$ cat src/rtl/tt_sweep_pkg.sv
`default_nettype none
// ============================================================================
// Module   : tt_sweep_pkg
// Purpose  : Shared types and helpers for the truth-table sweep controller.
//            Provides the FSM state encoding, the default gate input count
//            and a latency helper giving the cycle in which `done` is high,
//            counted from the edge that accepts `start`.
// Revision : 1.0 - initial release
// ============================================================================
package tt_sweep_pkg;

    localparam int TT_N_IN_DEFAULT = 4;

    typedef enum logic [1:0] {
        ST_IDLE   = 2'd0,
        ST_SETTLE = 2'd1,
        ST_SAMPLE = 2'd2,
        ST_DONE   = 2'd3
    } tt_sweep_state_e;

    // Cycle (counted from the start-accept edge) in which `done` is high.
    function automatic int tt_sweep_latency(input int n_in, input int settle);
        return (2 ** n_in) * (settle + 1) + 1;
    endfunction

endpackage
`default_nettype wire

$ cat src/rtl/tt_settle_timer.sv
`default_nettype none
// ============================================================================
// Module   : tt_settle_timer
// Purpose  : Loadable down-counter that measures the settle interval of one
//            vector. Counts down to zero and holds there.
// Ports    : clk, rst      - clock, synchronous active-high reset
//            load          - load `value` into the counter this edge
//            value [W]     - reload value
//            expired       - counter is zero
// Revision : 1.0 - initial release
// ============================================================================
module tt_settle_timer #(
    parameter int W = 4
) (
    input  logic         clk,
    input  logic         rst,
    input  logic         load,
    input  logic [W-1:0] value,
    output logic         expired
);

    logic [W-1:0] r_count;

    always_ff @(posedge clk) begin
        if (rst) begin
            r_count <= '0;
        end else if (load) begin
            r_count <= value;
        end else if (r_count != '0) begin
            r_count <= r_count - W'(1);
        end
    end

    assign expired = (r_count == '0);

endmodule
`default_nettype wire

$ cat src/rtl/tt_sweep_ctrl.sv
`default_nettype none
// ============================================================================
// Module   : tt_sweep_ctrl
// Purpose  : Sweeps every input combination of one N_IN-input gate in
//            ascending order, waits SETTLE cycles per vector, samples the
//            gate output into a captured truth table and compares it with a
//            latched expected table.
// Ports    : clk, rst           - clock, synchronous active-high reset
//            start, abort       - begin sweep (IDLE only) / cancel sweep
//            expected_tt [TT_W] - reference table, latched on accepted start
//            gate_in [N_IN]     - vector driven to the gate (bit 0 -> _0)
//            gate_out           - gate response
//            busy, done         - sweeping / one-cycle completion pulse
//            captured_tt [TT_W] - sampled table
//            match              - captured == expected, valid from done
//            first_bad_idx      - lowest mismatching index (logging build)
//            bad_cnt [N_IN+1]   - mismatching index count (logging build)
// Config   : TT_SWEEP_MISMATCH_LOG_EN enables first_bad_idx / bad_cnt;
//            otherwise both outputs are tied to zero.
// Revision : 1.0 - initial release
// ============================================================================
module tt_sweep_ctrl
    import tt_sweep_pkg::*;
#(
    parameter  int N_IN   = TT_N_IN_DEFAULT,
    parameter  int SETTLE = 1,
    localparam int TT_W   = 2 ** N_IN
) (
    input  logic            clk,
    input  logic            rst,
    input  logic            start,
    input  logic            abort,
    input  logic [TT_W-1:0] expected_tt,
    output logic [N_IN-1:0] gate_in,
    input  logic            gate_out,
    output logic            busy,
    output logic            done,
    output logic [TT_W-1:0] captured_tt,
    output logic            match,
    output logic [N_IN-1:0] first_bad_idx,
    output logic [N_IN:0]   bad_cnt
);

    localparam logic [N_IN:0] c_last_idx = (N_IN + 1)'(TT_W - 1);
    // The timer counts the SETTLE cycles as reload..0, so it is loaded with
    // SETTLE-1. With SETTLE=0 the SETTLE state is never entered.
    localparam logic [3:0]    c_reload   = 4'((SETTLE > 0) ? (SETTLE - 1) : 0);

    tt_sweep_state_e r_state;
    logic [N_IN:0]   r_idx;
    logic [TT_W-1:0] r_exp;

    logic w_accept;
    logic w_load;
    logic w_expired;

    assign w_accept = (r_state == ST_IDLE) && start && !abort;
    assign w_load   = w_accept || ((r_state == ST_SAMPLE) && (r_idx != c_last_idx));
    assign gate_in  = r_idx[N_IN-1:0];

    tt_settle_timer #(
        .W (4)
    ) u_timer (
        .clk     (clk),
        .rst     (rst),
        .load    (w_load),
        .value   (c_reload),
        .expired (w_expired)
    );

    always_ff @(posedge clk) begin
        if (rst) begin
            r_state     <= ST_IDLE;
            r_idx       <= '0;
            r_exp       <= '0;
            captured_tt <= '0;
            match       <= 1'b0;
            busy        <= 1'b0;
            done        <= 1'b0;
        end else begin
            done <= 1'b0;
            case (r_state)
                ST_IDLE: begin
                    if (w_accept) begin
                        r_exp       <= expected_tt;
                        captured_tt <= '0;
                        match       <= 1'b0;
                        r_idx       <= '0;
                        busy        <= 1'b1;
                        r_state     <= (SETTLE == 0) ? ST_SAMPLE : ST_SETTLE;
                    end
                end
                ST_SETTLE: begin
                    if (abort) begin
                        busy    <= 1'b0;
                        r_state <= ST_IDLE;
                    end else if (w_expired) begin
                        r_state <= ST_SAMPLE;
                    end
                end
                ST_SAMPLE: begin
                    if (abort) begin
                        busy    <= 1'b0;
                        r_state <= ST_IDLE;
                    end else begin
                        captured_tt[r_idx[N_IN-1:0]] <= gate_out;
                        if (r_idx == c_last_idx) begin
                            busy    <= 1'b0;
                            r_state <= ST_DONE;
                        end else begin
                            r_idx   <= r_idx + (N_IN + 1)'(1);
                            r_state <= (SETTLE == 0) ? ST_SAMPLE : ST_SETTLE;
                        end
                    end
                end
                ST_DONE: begin
                    // The last sample landed on the previous edge, so the
                    // compare sees the complete table here.
                    if (!abort) begin
                        done  <= 1'b1;
                        match <= (captured_tt == r_exp);
                    end
                    r_state <= ST_IDLE;
                end
                default: begin
                    busy    <= 1'b0;
                    r_state <= ST_IDLE;
                end
            endcase
        end
    end

`ifdef TT_SWEEP_MISMATCH_LOG_EN
    logic [N_IN-1:0] r_first_bad;
    logic [N_IN:0]   r_bad_cnt;
    logic            w_bad;

    assign w_bad = (r_state == ST_SAMPLE) && !abort &&
                   (gate_out != r_exp[r_idx[N_IN-1:0]]);

    always_ff @(posedge clk) begin
        if (rst || w_accept) begin
            r_first_bad <= '0;
            r_bad_cnt   <= '0;
        end else if (w_bad) begin
            r_bad_cnt <= r_bad_cnt + (N_IN + 1)'(1);
            if (r_bad_cnt == '0) begin
                r_first_bad <= r_idx[N_IN-1:0];
            end
        end
    end

    assign first_bad_idx = r_first_bad;
    assign bad_cnt       = r_bad_cnt;
`else
    assign first_bad_idx = '0;
    assign bad_cnt       = '0;
`endif

endmodule
`default_nettype wire
$ cat config.mk
export PLATFORM = asap7
export DESIGN_NAME = tt_sweep_ctrl
export DESIGN_NICKNAME = d
export VERILOG_FILES = /design/src/rtl/tt_sweep_pkg.sv /design/src/rtl/tt_settle_timer.sv /design/src/rtl/tt_sweep_ctrl.sv
export SDC_FILE = /design/constraint.sdc
export NUM_CORES = 1
export LEC_CHECK = 0
export BUFFER_PORTS_ARGS = -buffer_cell BUFx2_ASAP7_75t_R
export CAP_MARGIN = 30
export CORE_MARGIN = 1
export CORE_UTILIZATION = 45
export CORNER = BC
export DETAILED_ROUTE_END_ITERATION = 10
export MAX_ROUTING_LAYER = M5
export PLACE_DENSITY = 0.77
export SYNTH_ARGS = -nofsm -noshare
export SYNTH_HDL_FRONTEND = slang
export SYNTH_SLANG_ARGS = --single-unit
$ cat constraint.sdc
# times in ps, capacitances in fF
create_clock -name clk -period 230 [get_ports clk]
set_input_delay 46 -clock clk [delete_from_list [all_inputs] [get_ports clk]]
set_output_delay 46 -clock clk [all_outputs]
set_load 2 [all_outputs]
==> impl_metrics.tcl, run 1 <==
set metrics [dict create \
    outcome "finished clean" \
    fillers 462 \
    clkSlewWorstSetupHoldPaths_ps 34 \
    io_buffers 43 \
    startpoint_type "flip-flop" \
    final_nets 354 \
    fin_setup_tns_ps 0 \
    async_flop_share 0 \
    grt_pass1_wl_um 1140 \
    ys_ff_latch 46 \
    syn_inst 298 \
    cts_setup_buffers 0 \
    final_cell_mix "BUFx2, DFFHQNx1, INVx1, AO21x1, NAND2x1" \
    syn2layout_area_growth_pct 12.96 \
    cts.path.max_buffers 2 \
    vias 2514 \
    worstMarginPinSlew_ps 60.68 \
    ant_nets 0 \
    wirelength_um 688 \
    synthTopCellsByArea "DFFHQNx1, AO21x1, OA211x2, NAND2x1, AOI21x1" \
    maxSlewViolCount 0 \
    postSynthAreaPerCell_sq_um 0.1227 \
    ir_drop_uv 5190 \
    powerDensity_nw_per_um2 15710 \
    yosysTopAreaCellShare 0.3670 \
    fin_util 0.5170 \
    floorplan.initialDensity 0.4576 \
    layout_commonest_cell "BUFx2" \
    core_sq_um 79.87 \
    gp_congestion 0.5444 \
    relSlewSlack 0.8104 \
    drive_gt1_frac 0.3683 \
    hold_class "in -> reg" \
    finalHoldViolations 0 \
    overflow 0 \
    synth_ff_type "DFFHQNx1" \
    ys_types 30 \
    arrival_ps 226 \
    crit_path_end_kind "flip-flop" \
    dr.pass1.iters 3 \
    reg2reg_to "r_exp[8]" \
    drt-initial-drc-count 51 \
    grt.total_usage 0.09303 \
    viasPerCell 6.285 \
    die_w_um 11.01 \
    cts_htree_levels 2 \
    grt_max_degree 34 \
    hold_ws_ps 20.51 \
    pin_count 53 \
    seq_area_frac_synth 0.3670 \
    cts.sinks 46 \
    grt_pass1_vias 2483 \
    rsz0062_at_grt "false" \
    ctsHoldBuffers 0 \
    setup_viol 0 \
    cts_tree "built" \
    reg2reg_from "r_state[0]" \
    final_area_sq_um 41.29 \
    wl_per_cell_um 1.720 \
    yosysTopAreaCell "DFFHQNx1" \
    synth_area_sq_um 36.55 \
    cts_resized 0 \
    drc 0 \
    worstPathMaxFanout 33 \
    startpoint "r_state[0]" \
    antenna_cells 0 \
    critPathKind "reg -> reg" \
    crit_required_ps 264 \
    hp-start "expected_tt[15]" \
    die_y_um 11.01 \
    dieArea_sq_um 121.3 \
    finalClockSkew_ps 3.954 \
    reg2reg_depth 5 \
    root_buffer "BUFx2" \
    postPlaceCellArea_sq_um 40.15 \
    dp_hpwl_um 534.7 \
    p_leak_nw 25.96 \
    min_period_ps 192.5 \
    max_cap_violations 0 \
    rrSetupSlack_ps 37 \
    fin_crit_sh 0.8371 \
    rows 33 \
    fmax_mhz 5194 \
    yosys_warnings 1 \
    cts_buffers 5 \
    clk-insertion-delay-late_ps 42 \
    crit_end "r_exp[8]" \
]
[cell usage after synthesis (9+ instances only)]
master / number
DFFHQNx1: 46
AO21x1: 33
OR3x1: 10
AOI21x1: 17
NAND2x1: 25
AND2x2: 9
OA21x2: 10
INVx1: 39
NOR2x1: 9
OR2x2: 12
BUFx2: 22
XOR2x2: 11
OA211x2: 21
[where the power goes]
group | leakage [nW] | switching [W] | total (W) | internal, W
Clock | 0.984 | 0.000107 | 0.000228 | 0.000122
Combinational | 17.4 | 0.0000434 | 0.0000905 | 0.0000471
Sequential | 7.54 | 0.0000131 | 0.000330 | 0.000317
[registers in the layout, summed over array words and instances (netlist names)]
| name | flops |
|---|---|
| captured_tt | 16 |
| r_exp | 16 |
| r_idx | 5 |
| u_timer.r_count | 4 |
| r_state | 2 |
| busy | 1 |
| done | 1 |
| match | 1 |
[per-layer routing]
layer	part of all wire	track usage	vias up	routed length, um
M3	0.45	0.1287	151	308
M6	0	-	0	0
M7	0	-	-	0
M5	0.025	0.01751	0	17
M2	0.44	0.1809	1297	304
M4	0.083	0.02214	27	57
M1	-	-	1039	-
[metrics by stage]
stage	total power, W	setup WS (ps)	std cells
after global placement	0.0004307	37.14	392
after CTS	0.0006513	37.09	400
after floorplan	0.0004231	54.05	306
final	0.0006488	37.46	400
after global routing	0.0006634	33.01	400
after detailed placement	0.0004318	34.64	392
[kinds of logic (layout without fill, tap and decap cells)]
logic type / count (synthesis) / after routing / synth area share
AOI/OAI and AO/OA: 89 / 89 / 0.2609
DFF: 46 / 46 / 0.3670
xor gates and xnor gates: 12 / 12 / 0.05305
other: 1 / 9 / 0.001197
and+or+nand+nor: 81 / 81 / 0.2034
buffers and inverters: 69 / 97 / 0.1145
[cell type report]
class                      instances  area [sq um]  area share
inverter                          39         1.706     0.04131
clock buffer                       7         1.035     0.02507
clock inverter                     1        0.1021    0.002472
sequential                        46         13.41      0.3249
multi-input combinational        182         18.91      0.4580
timing repair buffer              50         3.805     0.09216
tie                                9        0.3937    0.009534
tap                               66         1.925     0.04661
[worst max-delay path: stages, from the launching register on]
cell and delay, ps:
DFFHQNx1 63, NAND2x2 10, OR3x1 35, BUFx6f 25
NAND2x1 15, OA211x2 21
[how the worst min path moves through the flow]
stage | slack (ps) | end | cells past startpoint
after CTS | 21 | r_exp[0] | 2
after floorplan | 40 | r_idx[4] | 2
after detailed placement | 42 | r_idx[4] | 2
after global routing | 19 | r_exp[1] | 2
final | 21 | r_exp[15] | 2
after global placement | 41 | r_idx[4] | 2
(Power assumes the default switching activity.)
==> inputs of run 2 (changes only) <==
Settings changed: PLACE_DENSITY 0.77 to 0.8.
Clock period 230 ps to 170 ps, I/O delays scaled along.
==> run 2 against run 1 <==
  * The flow now finishes with violations (negative setup slack)
  * Non-clock buffer count is 34 higher
  * Maximum frequency grew 12%
  * Critical path depth is 1 higher
  * Highest routed layer unchanged
  * Clock-buffer cell count unchanged
==> impl_metrics.tcl, run 2 (synthesis results as in run 1) <==
set metrics [dict create \
    outcome "complete, but fails checks" \
    failed_checks "negative setup slack" \
    die_w_um 11.01 \
    reg2reg_depth 6 \
    wirelength_m2_um 286 \
    drive_gt1_frac 0.4511 \
    path_depth 6 \
    crit_required_ps 202 \
    top_regs "captured_tt: 16 flops, r_exp: 16 flops, r_idx: 5 flops" \
    final_nets 388 \
    m4WireLength_um 71 \
    grt_pass1_vias 2527 \
    crit_path_end_kind "flip-flop" \
    dr_wl_m3_um 361 \
    dp_hpwl_um 553.3 \
    worstPathMaxFanout 4 \
    clk-insertion-delay-late_ps 42 \
    cts.sinks 46 \
    pre_cts_ws_ps -3.667 \
    overflow 0 \
    cp_top_family "simple AND/OR/NAND/NOR gates" \
    place_inst 413 \
    dr.max_layer_used "M5" \
    grt.total_usage 0.09483 \
    hold_ws_ps 9.475 \
    ctsHoldBuffers 0 \
    setup_viol 3 \
    rsz0062_at_grt "true" \
    finalClockSkew_ps 4.420 \
    wl_per_cell_um 1.705 \
    maxSlewViolCount 0 \
    slowest_delay_ps 49 \
    min_period_ps 172.3 \
    total_power_w 0.0007787 \
    cts_buffers 5 \
    fmax_mhz 5805 \
    finalHoldViolations 0 \
    hold_path_depth 2 \
    dieArea_sq_um 121.3 \
    vias 2728 \
    clkSlewWorstSetupHoldPaths_ps 31 \
    cp_num_buf_inv 1 \
    dr.pass1.iters 4 \
    die_y_um 11.01 \
    fin_setup_tns_ps -4.723 \
    viasPerCell 6.286 \
    arrival_ps 204 \
    syn2layout_area_growth_pct 21.42 \
    pin_count 53 \
    root_buffer "BUFx2" \
    floorplan.initialDensity 0.4576 \
    p_leak_nw 31.12 \
    relSlewSlack 0.8229 \
    crit_path_cell_trace "BUFx3, NAND2x2, OR3x2, OA21x2, OR5x1, OAI21x1" \
    fin_crit_sh 1.013 \
    wirelength_um 740 \
    layout_setup_ws_ps -2.266 \
    grt_max_degree 34 \
    cts_tree "built" \
    rows 33 \
    core_sq_um 79.87 \
    ant_nets 0 \
    cpMaxStageDelayCell "DFFHQNx1" \
    drc 0 \
    drt-initial-drc-count 29 \
    layout_commonest_cell "BUFx2" \
    startpoint_type "flip-flop" \
    hold_class "in -> reg" \
    final_cell_mix "BUFx2, DFFHQNx1, INVx1, BUFx3, AO21x1" \
    gp_congestion 0.5542 \
    antenna_cells 0 \
    cts.path.max_buffers 2 \
    ir_drop_uv 4628 \
    critPathKind "reg -> reg" \
    fin_cells 434 \
    powerDensity_nw_per_um2 17540 \
    io_buffers 43 \
    worstMarginPinSlew_ps 56.66 \
    max_cap_violations 0 \
    cts_htree_levels 2 \
    grt_pass1_wl_um 1153 \
]
-- run 2: worst reg2reg max path: stages, from the launching register on --
cell	delay, ps
DFFHQNx1	49
BUFx3	18
NAND2x2	6
OR3x2	31
OA21x2	18
OR5x1	30
OAI21x1	9
-- run 2: power by group --
group | internal [W] | switching [W]
combinational | 0.0000755 | 0.0000641
sequential | 0.000429 | 0.0000168
clock | 0.0000584 | 0.000135
-- run 2: what timing repair did --
item                       in CTS  in global routing
pin swaps                       3                  6
resized for setup               7                 12
setup buffers                   5                  8
cloned                          0                  1
setup endpoints to repair      18                 42
-- run 2: metal layers --
| layer | up-vias | global-route usage |
|---|---|---|
| M1 | 1108 | - |
| M2 | 1427 | 0.1619 |
| M3 | 159 | 0.1453 |
| M4 | 34 | 0.02512 |
| M5 | 0 | 0.02198 |
| M6 | 0 | - |
| M7 | - | - |
-- run 2: path summary, 6_finish.rpt --
path                  startpoint        to  slack (ps)
hold reg to reg         r_idx[4]  r_idx[4]          43
setup / recovery      r_state[0]     match          -2
setup reg to reg      r_state[0]     match          -2
hold / removal    expected_tt[9]  r_exp[9]           9
-- run 2: area by class of cell --
type	instances	area, sq um
well taps	66	1.925
clock buffers	7	0.5103
flip-flops and latches	46	13.43
tie cells	9	0.3937
clock inverters	1	0.07290
inverters	39	1.779
multi-input cells	182	19.07
fillers	428	35.49
repair buffers	84	7.203
-- run 2: per-stage QoR --
step	area [sq um]	util
6_report	44.38	0.5557
5_1_grt	44.38	0.5557
4_1_cts	43.32	0.5424
3_5_place_dp	42.06	0.5267
3_3_place_gp	42.06	0.5267
2_1_floorplan	36.92	-
==> inputs of run 3 (changes only) <==
Settings changed: PLACE_DENSITY 0.8 to 0.77.
Clock period 170 ps to 200 ps, I/O delays scaled along.
==> run 3 against run 2 <==
  * The run now ends clean
  * Largest power group unchanged
  * Sequential share of layout area increased by 2.4 points
  * Cell area is 7.4% lower
  * Sequential power shrank 15%
  * Register-to-register slack gained 16 ps
  * Critical endpoint is now captured_tt[6]
  * Non-clock buffer count decreased by 32
  * Total power down 12%
==> impl_metrics.tcl, run 3 (synthesis results as in run 1) <==
set metrics [dict create \
    cts.sinks 46 \
    die_y_um 11.01 \
    rows 33 \
    final_cell_mix "BUFx2, DFFHQNx1, INVx1, AO21x1, NAND2x1" \
    final_nets 356 \
    grt_pass1_vias 2429 \
    critPathKind "reg -> reg" \
    sw_frac_of_total 0.2751 \
    rsz0062_at_grt "false" \
    p_leak_nw 25.74 \
    dieArea_sq_um 121.3 \
    drt-initial-drc-count 67 \
    cts.path.max_buffers 2 \
    startpoint_type "flip-flop" \
    fin_cells 402 \
    fin_crit_sh 0.9302 \
    dr.pass1.iters 3 \
    maxSlewViolCount 0 \
    vias 2550 \
    worstMarginPinSlew_ps 63.55 \
    cts_setup_buffers 0 \
    p_int_w 0.0004964 \
    io_buffers 43 \
    p_comb_frac 0.155 \
    fin_setup_tns_ps 0 \
    pre_cts_ws_ps 18.60 \
    min_period_ps 186.0 \
    fmax_mhz 5375 \
    switchingPower_w 0.0001884 \
    p_seq_frac 0.554 \
    wl_per_cell_um 1.704 \
    cts_htree_levels 2 \
    clk-insertion-delay-late_ps 42 \
    setup_viol 0 \
    clockPowerShare 0.291 \
    ctsHoldBuffers 0 \
    top_regs "captured_tt: 16 flops, r_exp: 16 flops, r_idx: 5 flops" \
    grt_max_degree 33 \
    relSlewSlack 0.8014 \
    drc 0 \
    layout_setup_ws_ps 13.97 \
    gp_congestion 0.5396 \
    worstPathMaxFanout 16 \
    finalClockSkew_ps 4.167 \
    layout_commonest_cell "BUFx2" \
    crit_required_ps 230 \
    cts_buffers 5 \
    outcome "finished clean" \
    floorplan.initialDensity 0.4576 \
    max_cap_violations 0 \
    fillers 451 \
    root_buffer "BUFx2" \
    syn2layout_area_growth_pct 12.49 \
    wirelength_um 685 \
    grt_pass1_wl_um 1118 \
    ant_nets 0 \
    clkSlewWorstSetupHoldPaths_ps 34 \
    cp_num_buf_inv 2 \
    overflow 0 \
    total_power_w 0.0006848 \
    cpMaxStageDelayCell "DFFHQNx1" \
    arrival_ps 216 \
    die_w_um 11.01 \
    cts_tree "built" \
    drive_gt1_frac 0.3720 \
    cp_common_cell "AO21x1" \
    cts_resized 0 \
    pin_count 53 \
    powerDensity_nw_per_um2 16660 \
    cp_top_family "flip-flops" \
    finalHoldViolations 0 \
    dp_hpwl_um 540.6 \
    crit_path_cell_trace "INVx1, NAND2x1, BUFx3, AO21x1, AO21x1, AOI21x1" \
    hold_class "in -> reg" \
    grt.total_usage 0.09125 \
    core_sq_um 79.87 \
    viasPerCell 6.343 \
    slowest_delay_ps 55 \
    ir_drop_uv 4214 \
    crit_path_end_kind "flip-flop" \
    antenna_cells 0 \
    place_inst 394 \
]
==> run 3: final timing paths <==
check	from	to	slack (ps)	cells after the start
worst min-delay path	expected_tt[12]	r_exp[12]	15	2
worst max-delay path	r_state[1]	captured_tt[6]	14	6
worst max register to register	r_state[1]	captured_tt[6]	14	6
worst min register to register	r_idx[4]	r_idx[4]	42	2
==> run 3: through the flow <==
step	utilization	hold WS, ps	area, sq um
floorplan	-	40.20	36.90
global placement	0.5049	41.19	40.33
detailed placement	0.5049	40.92	40.33
CTS	0.5148	14.55	41.12
global route	0.5148	13.14	41.12
finish	0.5148	15.42	41.12
==> run 3: cell type report <==
type                            count  area, sq um  share of cell area
Timing Repair Buffer               52        3.980             0.09681
Sequential cell                    46        13.41              0.3262
Clock buffer                        6       0.5978             0.01454
Multi-Input combinational cell    182        18.91              0.4599
Clock inverter                      2       0.1895            0.004610
Tie cell                            9       0.3937            0.009574
Inverter                           39        1.706             0.04149
Tap cell                           66        1.925             0.04681
==> run 3: routing by layer <==
metal | up-vias | wire [um] | track usage
M2 | 1351 | 303 | 0.1736
M4 | 30 | 46 | 0.01917
M3 | 125 | 318 | 0.1328
M6 | 0 | 0 | -
M1 | 1044 | - | -
M7 | - | 0 | -
M5 | 0 | 16 | 0.01545
==> run 3: power groups by stage <==
stage,Sequential [W],Clock (W),Combinational [W]
2_1_floorplan,0.000390,0,0.0000964
3_3_place_gp,0.000393,0,0.000104
3_5_place_dp,0.000393,0,0.000105
4_1_cts,0.000380,0.000202,0.000106
5_1_grt,0.000381,0.000209,0.000111
6_report,0.000380,0.000199,0.000106
